--- src/rtl/serial_subtractor_pkg.sv ---
// Shared definitions for the bit-serial subtractor: state encodings, default
// width and the signed-overflow rule applied to the finished result.
package serial_subtractor_pkg;

  localparam int DEFAULT_WIDTH = 8;

  localparam logic [1:0] ST_IDLE = 2'd0;
  localparam logic [1:0] ST_RUN  = 2'd1;
  localparam logic [1:0] ST_DONE = 2'd2;

  // Two's-complement overflow of a - b: operand signs differ and the
  // result sign disagrees with the minuend.
  function automatic logic sub_overflow(input logic a_msb, input logic b_msb,
                                        input logic d_msb);
    return (a_msb != b_msb) && (d_msb != a_msb);
  endfunction

endpackage

--- src/rtl/serial_subtractor_full_subtractor.sv ---
// Combinational 1-bit full-subtractor cell: d = x - y - bi with borrow out bo.
module full_subtractor (
  output logic d,
  output logic bo,
  input  logic x,
  input  logic y,
  input  logic bi
);

  assign d  = x ^ y ^ bi;
  assign bo = (~x & y) | (~(x ^ y) & bi);

endmodule

--- src/rtl/serial_subtractor.sv ---
// Bit-serial WIDTH-bit subtractor, LSB first, one bit per clock through a
// single full-subtractor cell, with valid/ready operand and result handshakes.
module serial_subtractor
  import serial_subtractor_pkg::*;
#(
  parameter int WIDTH = DEFAULT_WIDTH
) (
  input  logic             clk,
  input  logic             rst_n,
  input  logic             start_valid,
  output logic             start_ready,
  input  logic [WIDTH-1:0] a,
  input  logic [WIDTH-1:0] b,
  input  logic             bin,
  output logic             res_valid,
  input  logic             res_ready,
  output logic [WIDTH-1:0] diff,
  output logic             bout,
  output logic             ovf
);

  localparam int CNT_W = $clog2(WIDTH);
  localparam logic [CNT_W-1:0] CNT_LAST = CNT_W'(WIDTH - 1);
  localparam logic [CNT_W-1:0] CNT_ONE  = CNT_W'(1);

  logic [1:0]       state_r;
  logic [CNT_W-1:0] cnt_r;
  logic [WIDTH-1:0] a_sh_r;
  logic [WIDTH-1:0] b_sh_r;
  logic             br_r;
  logic             a_msb_r;
  logic             b_msb_r;
  logic [WIDTH-1:0] diff_r;
  logic             bout_r;
  logic             ovf_r;
  logic             start_ready_r;
  logic             res_valid_r;
  logic             d_s;
  logic             bo_s;

  full_subtractor u_cell (
    .d  (d_s),
    .bo (bo_s),
    .x  (a_sh_r[0]),
    .y  (b_sh_r[0]),
    .bi (br_r)
  );

  // Handshake FSM plus serial datapath; operands are sampled only on the accept edge.
  always_ff @(posedge clk or negedge rst_n) begin
    if (!rst_n) begin
      state_r       <= ST_IDLE;
      cnt_r         <= '0;
      a_sh_r        <= '0;
      b_sh_r        <= '0;
      br_r          <= 1'b0;
      a_msb_r       <= 1'b0;
      b_msb_r       <= 1'b0;
      diff_r        <= '0;
      bout_r        <= 1'b0;
      ovf_r         <= 1'b0;
      start_ready_r <= 1'b1;
      res_valid_r   <= 1'b0;
    end else begin
      case (state_r)
        ST_IDLE: begin
          if (start_valid) begin
            a_sh_r        <= a;
            b_sh_r        <= b;
            br_r          <= bin;
            a_msb_r       <= a[WIDTH-1];
            b_msb_r       <= b[WIDTH-1];
            cnt_r         <= '0;
            start_ready_r <= 1'b0;
            state_r       <= ST_RUN;
          end else begin
            start_ready_r <= 1'b1;
          end
        end
        ST_RUN: begin
          a_sh_r <= {1'b0, a_sh_r[WIDTH-1:1]};
          b_sh_r <= {1'b0, b_sh_r[WIDTH-1:1]};
          diff_r <= {d_s, diff_r[WIDTH-1:1]};
          br_r   <= bo_s;
          cnt_r  <= cnt_r + CNT_ONE;
          // The bit computed on this edge is the result MSB.
          if (cnt_r == CNT_LAST) begin
            bout_r      <= bo_s;
            ovf_r       <= sub_overflow(a_msb_r, b_msb_r, d_s);
            res_valid_r <= 1'b1;
            state_r     <= ST_DONE;
          end
        end
        ST_DONE: begin
          if (res_ready) begin
            res_valid_r   <= 1'b0;
            start_ready_r <= 1'b1;
            state_r       <= ST_IDLE;
          end
        end
        default: begin
          res_valid_r   <= 1'b0;
          start_ready_r <= 1'b1;
          state_r       <= ST_IDLE;
        end
      endcase
    end
  end

  assign start_ready = start_ready_r;
  assign res_valid   = res_valid_r;
  assign diff        = diff_r;
  assign bout        = bout_r;
  assign ovf         = ovf_r;

endmodule

--- config.mk ---
export PLATFORM = ihp-sg13g2
export DESIGN_NAME = serial_subtractor
export DESIGN_NICKNAME = d
export VERILOG_FILES = /design/src/rtl/serial_subtractor_pkg.sv /design/src/rtl/serial_subtractor_full_subtractor.sv /design/src/rtl/serial_subtractor.sv
export SDC_FILE = /design/constraint.sdc
export NUM_CORES = 1
export LEC_CHECK = 0
export BUFFER_PORTS_ARGS = -buffer_cell sg13g2_buf_2
export CAP_MARGIN = 20
export CORE_MARGIN = 17
export CORE_UTILIZATION = 38
export CTS_BUF_LIST = sg13g2_buf_4 sg13g2_buf_8
export CTS_CLUSTER_DIAMETER = 80
export CTS_CLUSTER_SIZE = 4
export DETAILED_ROUTE_END_ITERATION = 10
export GPL_TIMING_DRIVEN = 0
export PLACE_DENSITY = 0.6
export REMOVE_ABC_BUFFERS = 1
export SLEW_MARGIN = 20
export SYNTH_ARGS = -nofsm -noshare
export SYNTH_HDL_FRONTEND = slang
export SYNTH_SLANG_ARGS = --single-unit
--- constraint.sdc ---
create_clock -name clk -period 2 [get_ports clk]
set_clock_uncertainty 0.05 [all_clocks]
set_input_delay 0.3 -clock clk [delete_from_list [all_inputs] [get_ports clk]]
set_output_delay 0.3 -clock clk [all_outputs]
set_load 0.01 [all_outputs]
After elaboration in Yosys (flattened, before gate mapping)
Index checks and enable logic that the tools add are counted.

storage, ports and cells
  output and inout port bits = 12
  word-level logic and storage cells = 57
  input port bits = 21
  bits in registers = 36

cells by class
  muxes and demuxes = 18
  add/subtract/negate cells = 1
  bitwise logic cells = 9
  eq/ne operators = 8
  reductions and logical operators = 9

operators with widths
  cell                                           number
  case mux 8 bit (2 select lines)                2
  2-to-1 mux 8 bit                               2
  AND reduction 2 bit                            4
  2-to-1 mux 2 bit                               3
  inequality test 2 bit, second input constant   3
  case mux 1 bit (3 select lines)                2
  case mux 2 bit (3 select lines)                1
  case mux 3 bit (2 select lines)                1
  AND reduction 3 bit                            2
  2-to-1 mux 1 bit                               5
  inverter 1 bit                                 4
  adder 3 x 1 -> 3 bit, second input constant    1
  == test 3 bit, second input constant           1
  2-to-1 mux 3 bit                               1
  bitwise AND 1 bit                              2
  == test 2 x 1 -> 1 bit, second input constant  1
  == test 2 bit, second input constant           1
  zero test 2 bit                                1
  inequality test 1 bit                          2
  case mux 1 bit (2 select lines)                1
  nonzero test 2 bit                             1
  XOR 1 bit                                      2
  logical AND 1 bit                              1
  bitwise OR 1 bit                               1

Logic depth before layout (Yosys ltp)
Gate-level depths: netlist of the first run.

  word-level depth = 5
  mapped depth = 6
  mapped depth without buffers = 4

By module
Synthesis of the first run repeated with hierarchy kept, for this count alone.

second synthesis, totals
  cells, all modules = 126
  area total of the unflattened synthesis = 2966.4 µm²

modules (own cells, without submodules)
  module             times used  cells an instance  area each (µm²)  seq. area each (µm²)
  serial_subtractor  1           121                2913.8           1763.6
  full_subtractor    1           5                  52.6             0.0

Least setup slack after synthesis of the first run
OpenSTA, ideal clock, no wires.

  path kind = input to register
  start = input port start_valid
  end = register a_sh_r[0]
  setup slack = 1.009 ns
  data arrival time = 0.819 ns
  required time = 1.828 ns
  stages = 3
  path buffers = 1
  setup time = 0.122 ns
  path through = o21ai_1 -> buf_8 -> mux2_1

on the way
  longest elaborated chain between the ends = 2

RTL lines
  what                             line                     RTL
  from (decl)                      serial_subtractor.sv:10  input logic start_valid,
  inequality test 2 bit (no line)  n/a
  AND reduction 2 bit (no line)    n/a
  to (signal assigned)             serial_subtractor.sv:81  a_sh_r <= {1'b0, a_sh_r[WIDTH-1:1]};
  to (decl)                        serial_subtractor.sv:28  logic [WIDTH-1:0] a_sh_r;

No other way between the ends.
A chain may end at the register's enable or synchronous reset.

Worst setup path after layout of the first run
  start = register state_r[1]
  end = register diff_r[1] (netlist: diff[1])

on the way
  longest elaborated chain between the ends = 1

RTL lines
  what                    line                     RTL
  from (decl)             serial_subtractor.sv:26  logic [1:0] state_r;
  from (signal assigned)  serial_subtractor.sv:52  state_r <= ST_IDLE;
  from (signal assigned)  serial_subtractor.sv:75  state_r <= ST_RUN;
  from (signal assigned)  serial_subtractor.sv:91  state_r <= ST_DONE;
  == test 2 x 1 -> 1 bit  serial_subtractor.sv:65  case (state_r)
  to (signal assigned)    serial_subtractor.sv:83  diff_r <= {d_s, diff_r[WIDTH-1:1]};
  to (decl)               serial_subtractor.sv:33  logic [WIDTH-1:0] diff_r;

No other way between the ends.

==> results of run 1 <==
[routing by layer]
metal   wire length (um)  track usage, %
Metal2              2590            11.4
Metal3              2180            7.78
Metal4                62           0.154
Metal5                 0               0
[synthesized netlist by cell type]
cell type  count  area share, %
nand2_1        6            1.5
xnor2_1        1           0.48
nand4_1        1           0.36
nand2b_1       2           0.61
o21ai_1        5            1.5
nor3_1         1           0.30
a21o_1         1           0.42
nand3_1        1           0.30
or2_1          3           0.91
a21oi_1        3           0.91
xor2_1         1           0.48
buf_8          4            3.1
nor2_1         7            1.7
mux2_1        41             25
buf_4          1           0.48
dfrbpq_1      36             59
nor2b_1        3           0.91
a22oi_1        3            1.1
inv_1          7            1.3
[stage by stage]
step	total power, mW	std cells	util, %	hold WS (ns)
floorplan	2.19	122	-	0.241
global placement	2.41	154	43.3	0.230
detailed placement	2.44	167	44.6	0.237
CTS	2.78	180	46.6	0.201
global route	2.91	180	46.6	0.194
finish	2.74	180	46.6	0.215
[critical path: stages, from the launching register on]
cell	delay [ns]
dfrbpq_1	0.22
nand2b_1	0.09
buf_1	0.15
buf_1	0.25
buf_1	0.24
mux2_1	0.20
[registers in the layout, indices dropped and copies added, names as in the netlist]
signal	flops
bout	1
br_r	1
state_r	2
b_sh_r	8
a_msb_r	1
ovf	1
res_valid	1
start_ready	1
diff	8
a_sh_r	8
cnt_r	3
b_msb_r	1
[report_power, final]
group | switching (mW) | internal, mW | total (mW)
Clock | 0.164 | 0.171 | 0.334
Sequential | 0.139 | 1.44 | 1.58
Combinational | 0.321 | 0.510 | 0.830
Total | 0.624 | 2.12 | 2.74
[path summary, 6_finish.rpt]
path                       depth (start not counted)  slack, ns                       to                    from
min reg2reg                                        2       0.24    res_valid$_DFFE_PN0P_   res_valid$_DFFE_PN0P_
max in group asynchronous                          4       0.89    a_sh_r[7]$_DFFE_PN0P_                   rst_n
max                                                5       0.68      diff[1]$_DFFE_PN0P_  state_r[1]$_DFFE_PN0P_
min in group asynchronous                          2       0.44  start_ready$_DFFE_PN1P_                   rst_n
min                                                3       0.21    b_sh_r[7]$_DFFE_PN0P_                    b[7]
max reg2reg                                        5       0.68      diff[1]$_DFFE_PN0P_  state_r[1]$_DFFE_PN0P_
[cells by family (layout without fill, tap and decap cells)]
logic type | Yosys count | count (layout) | share of synthesized area, %
multiplexers | 41 | 41 | 24.8
flip-flops | 36 | 36 | 58.8
AND/OR/NAND/NOR | 24 | 24 | 6.54
AO/OA/AOI/OAI | 12 | 12 | 3.93
buffers and inverters | 12 | 65 | 4.90
XOR/XNOR | 2 | 2 | 0.969
[layout by cell type, fill, tap and decap left out]
master / n
buf_4: 9
nor3_1: 1
dfrbpq_1: 36
o21ai_1: 5
a21o_1: 1
nor2b_1: 3
or2_1: 3
mux2_1: 41
a21oi_1: 3
a22oi_1: 3
buf_2: 32
nand2b_1: 2
buf_1: 13
nand4_1: 1
nor2_1: 7
inv_1: 11
nand3_1: 1
xnor2_1: 1
xor2_1: 1
nand2_1: 6
[area by class of cell]
class,count,area (um2)
Clock inverter,4,21.8
Clock buffer,9,131
Timing Repair Buffer,45,385
Inverter,7,38.1
Multi-Input combinational cell,79,1090
Sequential cell,36,1760
Fill cell,428,3920
==> qor.txt, run 1 <==
Status -> finished clean
Layout area overhead -> 14.3%
Relative slew slack -> 85.9%
CTS Sinks -> 36
Vias per cell -> 5.86
N_diodes -> 0
Total core area -> 7340 um2
Initial DRC Count -> 51
Drc violations -> 0
Tapcell Cnt -> 0
I/O Buffers -> 32
Final Hold Vio Count -> 0
Max-slew violation count -> 0
VDD IR max -> 0.00486 V
Htree depth -> 3
Final nets -> 199
IO Pins -> 33
Worst-Skew Late Latency -> 0.22 ns
Mapped Cells -> 127
Final Cell Area -> 3430 um2
Final setup violation count -> 0
Post-CTS setup buffers -> 0
Cell Rows -> 22
Fmax -> 0.757 GHz
Worst Max-Slew Pin Slew -> 0.354 ns
CTS tree -> built
TritonCTS Buffers -> 9
CTS max path bufs -> 2
GRT overflow -> 0
Register area share after synthesis -> 58.8%
Startpoint types -> register
DIE WIDTH -> 123 um
Die Area -> 15100 um2
Final worst-path cycle share -> 66.0%
Detailed placement HPWL -> 3.77 mm
Root Buffer -> buf_4
Final Critical Period -> 1.32 ns
Max FO, Critical Path -> 8
Number of iterations in the first detailed-routing pass -> 4
WL per Instance -> 26.9 um
Antenna Violating Nets Remaining -> 0
Setup Total Neg Slack -> 0 ns
Share of post-route cells with drive strength above 1 -> 22.8%
All-Layer GR Usage -> 4.72%
HP Class -> primary input to register
Vias in the first global route -> 1175
Die H -> 123 um
Setup WS pre-CTS -> 0.630 ns
Yosys warns -> 1
RSZ-0062 raised after global routing -> false
RD Place Congestion -> 0.476
Pin count of the biggest net entering global routing -> 9
CP Data Arrival Time -> 1.38 ns
Placed inst area -> 3270 um2
PnR worst setup slack -> 0.679 ns
Starting Density -> 40.8%
Max-fanout violation count -> 0
CTS resizes -> 0
Leakage dissipation -> 263 nW
Routed vias -> 1054
P per Cell Area -> 801 nW/um2
Hold_buf cts -> 0
Max_cap viols -> 0
Mapped Avg Cell Area -> 23.6 um2
First-pass GRT wire length -> 7.73 mm
WP data required -> 2.06 ns
Mapped Area -> 3000 um2
Post-detailed-routing wire length -> 4.84 mm
Flops & latches, synth -> 36
Clock slew at reported path FFs -> 0.04 ns
Crit Path Class -> register to register
Initial antenna violation count -> 0
Post-synthesis cell type count -> 19
CP Capture Type -> register
No activity file was read; power rests on OpenSTA's default activity.
==> run 2, diff against run 1 <==
- ABC_AREA: unset -> 1
- PLACE_DENSITY: 0.6 -> 0.63
- clock period: 2 -> 1.2 ns (I/O delays scaled with it)
==> run 2 against run 1 <==
  * Final area up 1.6%
  * Critical path depth rose by 2
  * Die area down 1.1%
  * First-iteration DRC count shrank 29%
  * Core utilization is 1.0 points higher
  * Non-clock buffer count is 5 higher
  * Total power up 64%
  * Wire length up 8.9%
  * Clock-buffer cell count is the same
  * Critical path type unchanged
  * Largest cell class unchanged
==> qor.txt, run 2 <==
Status -> finished clean
Max-fanout violation count -> 0
Reg area -> 1760 um2
Relative slew slack -> 90.6%
CTS Sinks -> 36
N_diodes -> 0
Leakage dissipation -> 253 nW
Worst stage delay on the critical path -> 0.24 ns
RD Place Congestion -> 0.472
Worst-Skew Late Latency -> 0.22 ns
TritonCTS Buffers -> 9
Final Critical Period -> 1.14 ns
Cell taking the most area after synthesis -> dfrbpq_1
GRT overflow -> 0
Total core area -> 7300 um2
Fin cells -> 235
Final worst-path cycle share -> 94.6%
Vias in the first global route -> 1403
WL per Instance -> 22.4 um
FF-to-FF setup slack -> 0.06 ns
Vias per cell -> 5.61
Mapped Area -> 2950 um2
Max_cap viols -> 0
RSZ-0062 raised after global routing -> false
Htree depth -> 3
Clock slew at reported path FFs -> 0.04 ns
Commonest cells post-synth -> dfrbpq_1, nand2_1, o21ai_1, nor2_1, a21oi_1
VDD IR max -> 0.00967 V
Fillers -> 448
Detailed placement HPWL -> 4.00 mm
Placed Cells -> 223
CTS max path bufs -> 2
CP Cell Sequence -> nand2_2 > buf_1 > buf_4 > inv_2 > buf_4 > nand3_1 > o21ai_1
Max-slew violation count -> 0
All-Layer GR Usage -> 5.25%
Mapped Avg Cell Area -> 16.4 um2
Yosys warns -> 1
Max FO, Critical Path -> 8
Tapcell Cnt -> 0
Root Buffer -> buf_4
Fmax -> 0.881 GHz
WP data required -> 1.23 ns
I/O Buffers -> 32
Hold_buf cts -> 0
Share of the synthesized area in the top cell type -> 59.7%
Ys flop type -> dfrbpq_1
IO Pins -> 33
CTS tree -> built
DIE WIDTH -> 122 um
First-pass GRT wire length -> 8.42 mm
Flops & latches, synth -> 36
Count leader, synth -> dfrbpq_1
Share of post-route cells with drive strength above 1 -> 22.6%
Drc violations -> 0
Multi-input logic area -> 1010 um2
Routed vias -> 1319
Starting Density -> 40.4%
Initial antenna violation count -> 0
Crit Path Class -> register to register
Die Area -> 14900 um2
HP Class -> primary input to register
Worst Max-Slew Pin Slew -> 0.237 ns
Number of iterations in the first detailed-routing pass -> 4
Post-detailed-routing wire length -> 5.27 mm
Pin count of the biggest net entering global routing -> 9
CP dominant cell by count -> buf_4
Finished Core Util -> 47.7%
CP Data Arrival Time -> 1.17 ns
Post-synthesis cell type count -> 18
P per Cell Area -> 1300 nW/um2
Ranking of synthesized cells by area -> dfrbpq_1, o21ai_1, nand2_1
Mapped Cells -> 180
Most frequent cells in the layout -> dfrbpq_1, buf_2, nand2_1
CP Capture Type -> register
Final nets -> 254
Final Hold Vio Count -> 0
Final setup violation count -> 0
Die H -> 122 um
Antenna Violating Nets Remaining -> 0
Cell Rows -> 22
Startpoint types -> register
Post-CTS setup buffers -> 0
Register area share after synthesis -> 59.7%
Layout area overhead -> 17.9%
Slowest cell on the critical path -> dfrbpq_1
Initial DRC Count -> 36
run 2: final cells by class:
class | instances | area share [%]
flip-flops and latches | 36 | 50.7
multi-input cells | 118 | 29.0
repair buffers | 50 | 12.9
clock buffers | 9 | 3.75
inverters | 18 | 3.02
clock inverters | 4 | 0.625
run 2: per-stage QoR:
stage | cell area [um2] | total power [mW] | setup slack [ns] | setup TNS, ns | hold WS [ns]
after floorplan | 2880 | 3.41 | -0.0513 | -0.0513 | 0.218
after global placement | 3170 | 3.81 | -0.402 | -6.51 | 0.236
after detailed placement | 3310 | 3.94 | -0.185 | -2.25 | 0.235
after CTS | 3460 | 4.52 | 0.00736 | 0 | 0.0774
after global routing | 3480 | 4.80 | 0.0121 | 0 | 0.0756
final | 3480 | 4.51 | 0.0643 | 0 | 0.0932
run 2: final timing paths:
check                                       startpoint                      to  cells after the start
worst min-delay path                              b[7]     b_msb_r$_DFFE_PN0P_                      3
max in group asynchronous                        rst_n   b_sh_r[4]$_DFFE_PN0P_                      4
worst max-delay path            state_r[0]$_DFFE_PN0P_    cnt_r[1]$_DFFE_PN0P_                      7
min in group asynchronous                        rst_n  state_r[0]$_DFFE_PN0P_                      2
worst min register to register         ovf$_DFFE_PN0P_         ovf$_DFFE_PN0P_                      2
worst max register to register  state_r[0]$_DFFE_PN0P_    cnt_r[1]$_DFFE_PN0P_                      7
run 2: logic make-up (layout without fill, tap and decap cells):
logic type / count (synthesis) / after routing / synth area share [%]
compound gates: 47 / 47 / 14.6
mux: 3 / 3 / 1.84
buf+inv: 26 / 81 / 6.08
simple gates: 68 / 68 / 17.8
flops: 36 / 36 / 59.7
run 2: what timing repair did:
action | 4_1_cts | 5_1_grt
endpoints found under the hold margin | 0 | 0
resized for setup | 5 | 6
pin swaps | 0 | 0
endpoints found under the setup margin | 17 | 19
run 2: routing by layer:
metal   up-vias  GRT usage, %  share of wire [%]  wire (um)
Metal1      716             -                  -          -
Metal2      590          12.6                 55       2880
Metal3       13          8.84                 44       2350
Metal4        0             0               0.83         44
Metal5        -             0                  0          0
run 2: power by group:
group          switching [mW]  internal [mW]  total (mW)
sequential              0.201           2.43        2.63
clock                   0.279          0.285       0.563
combinational           0.754          0.564        1.32
run 2: worst max-delay path, delay by kind of cell (launching register included):
family          cells  cell delay, ns
compound gates      1            0.06
buf+inv             4            0.48
flops               1            0.24
simple gates        2            0.17
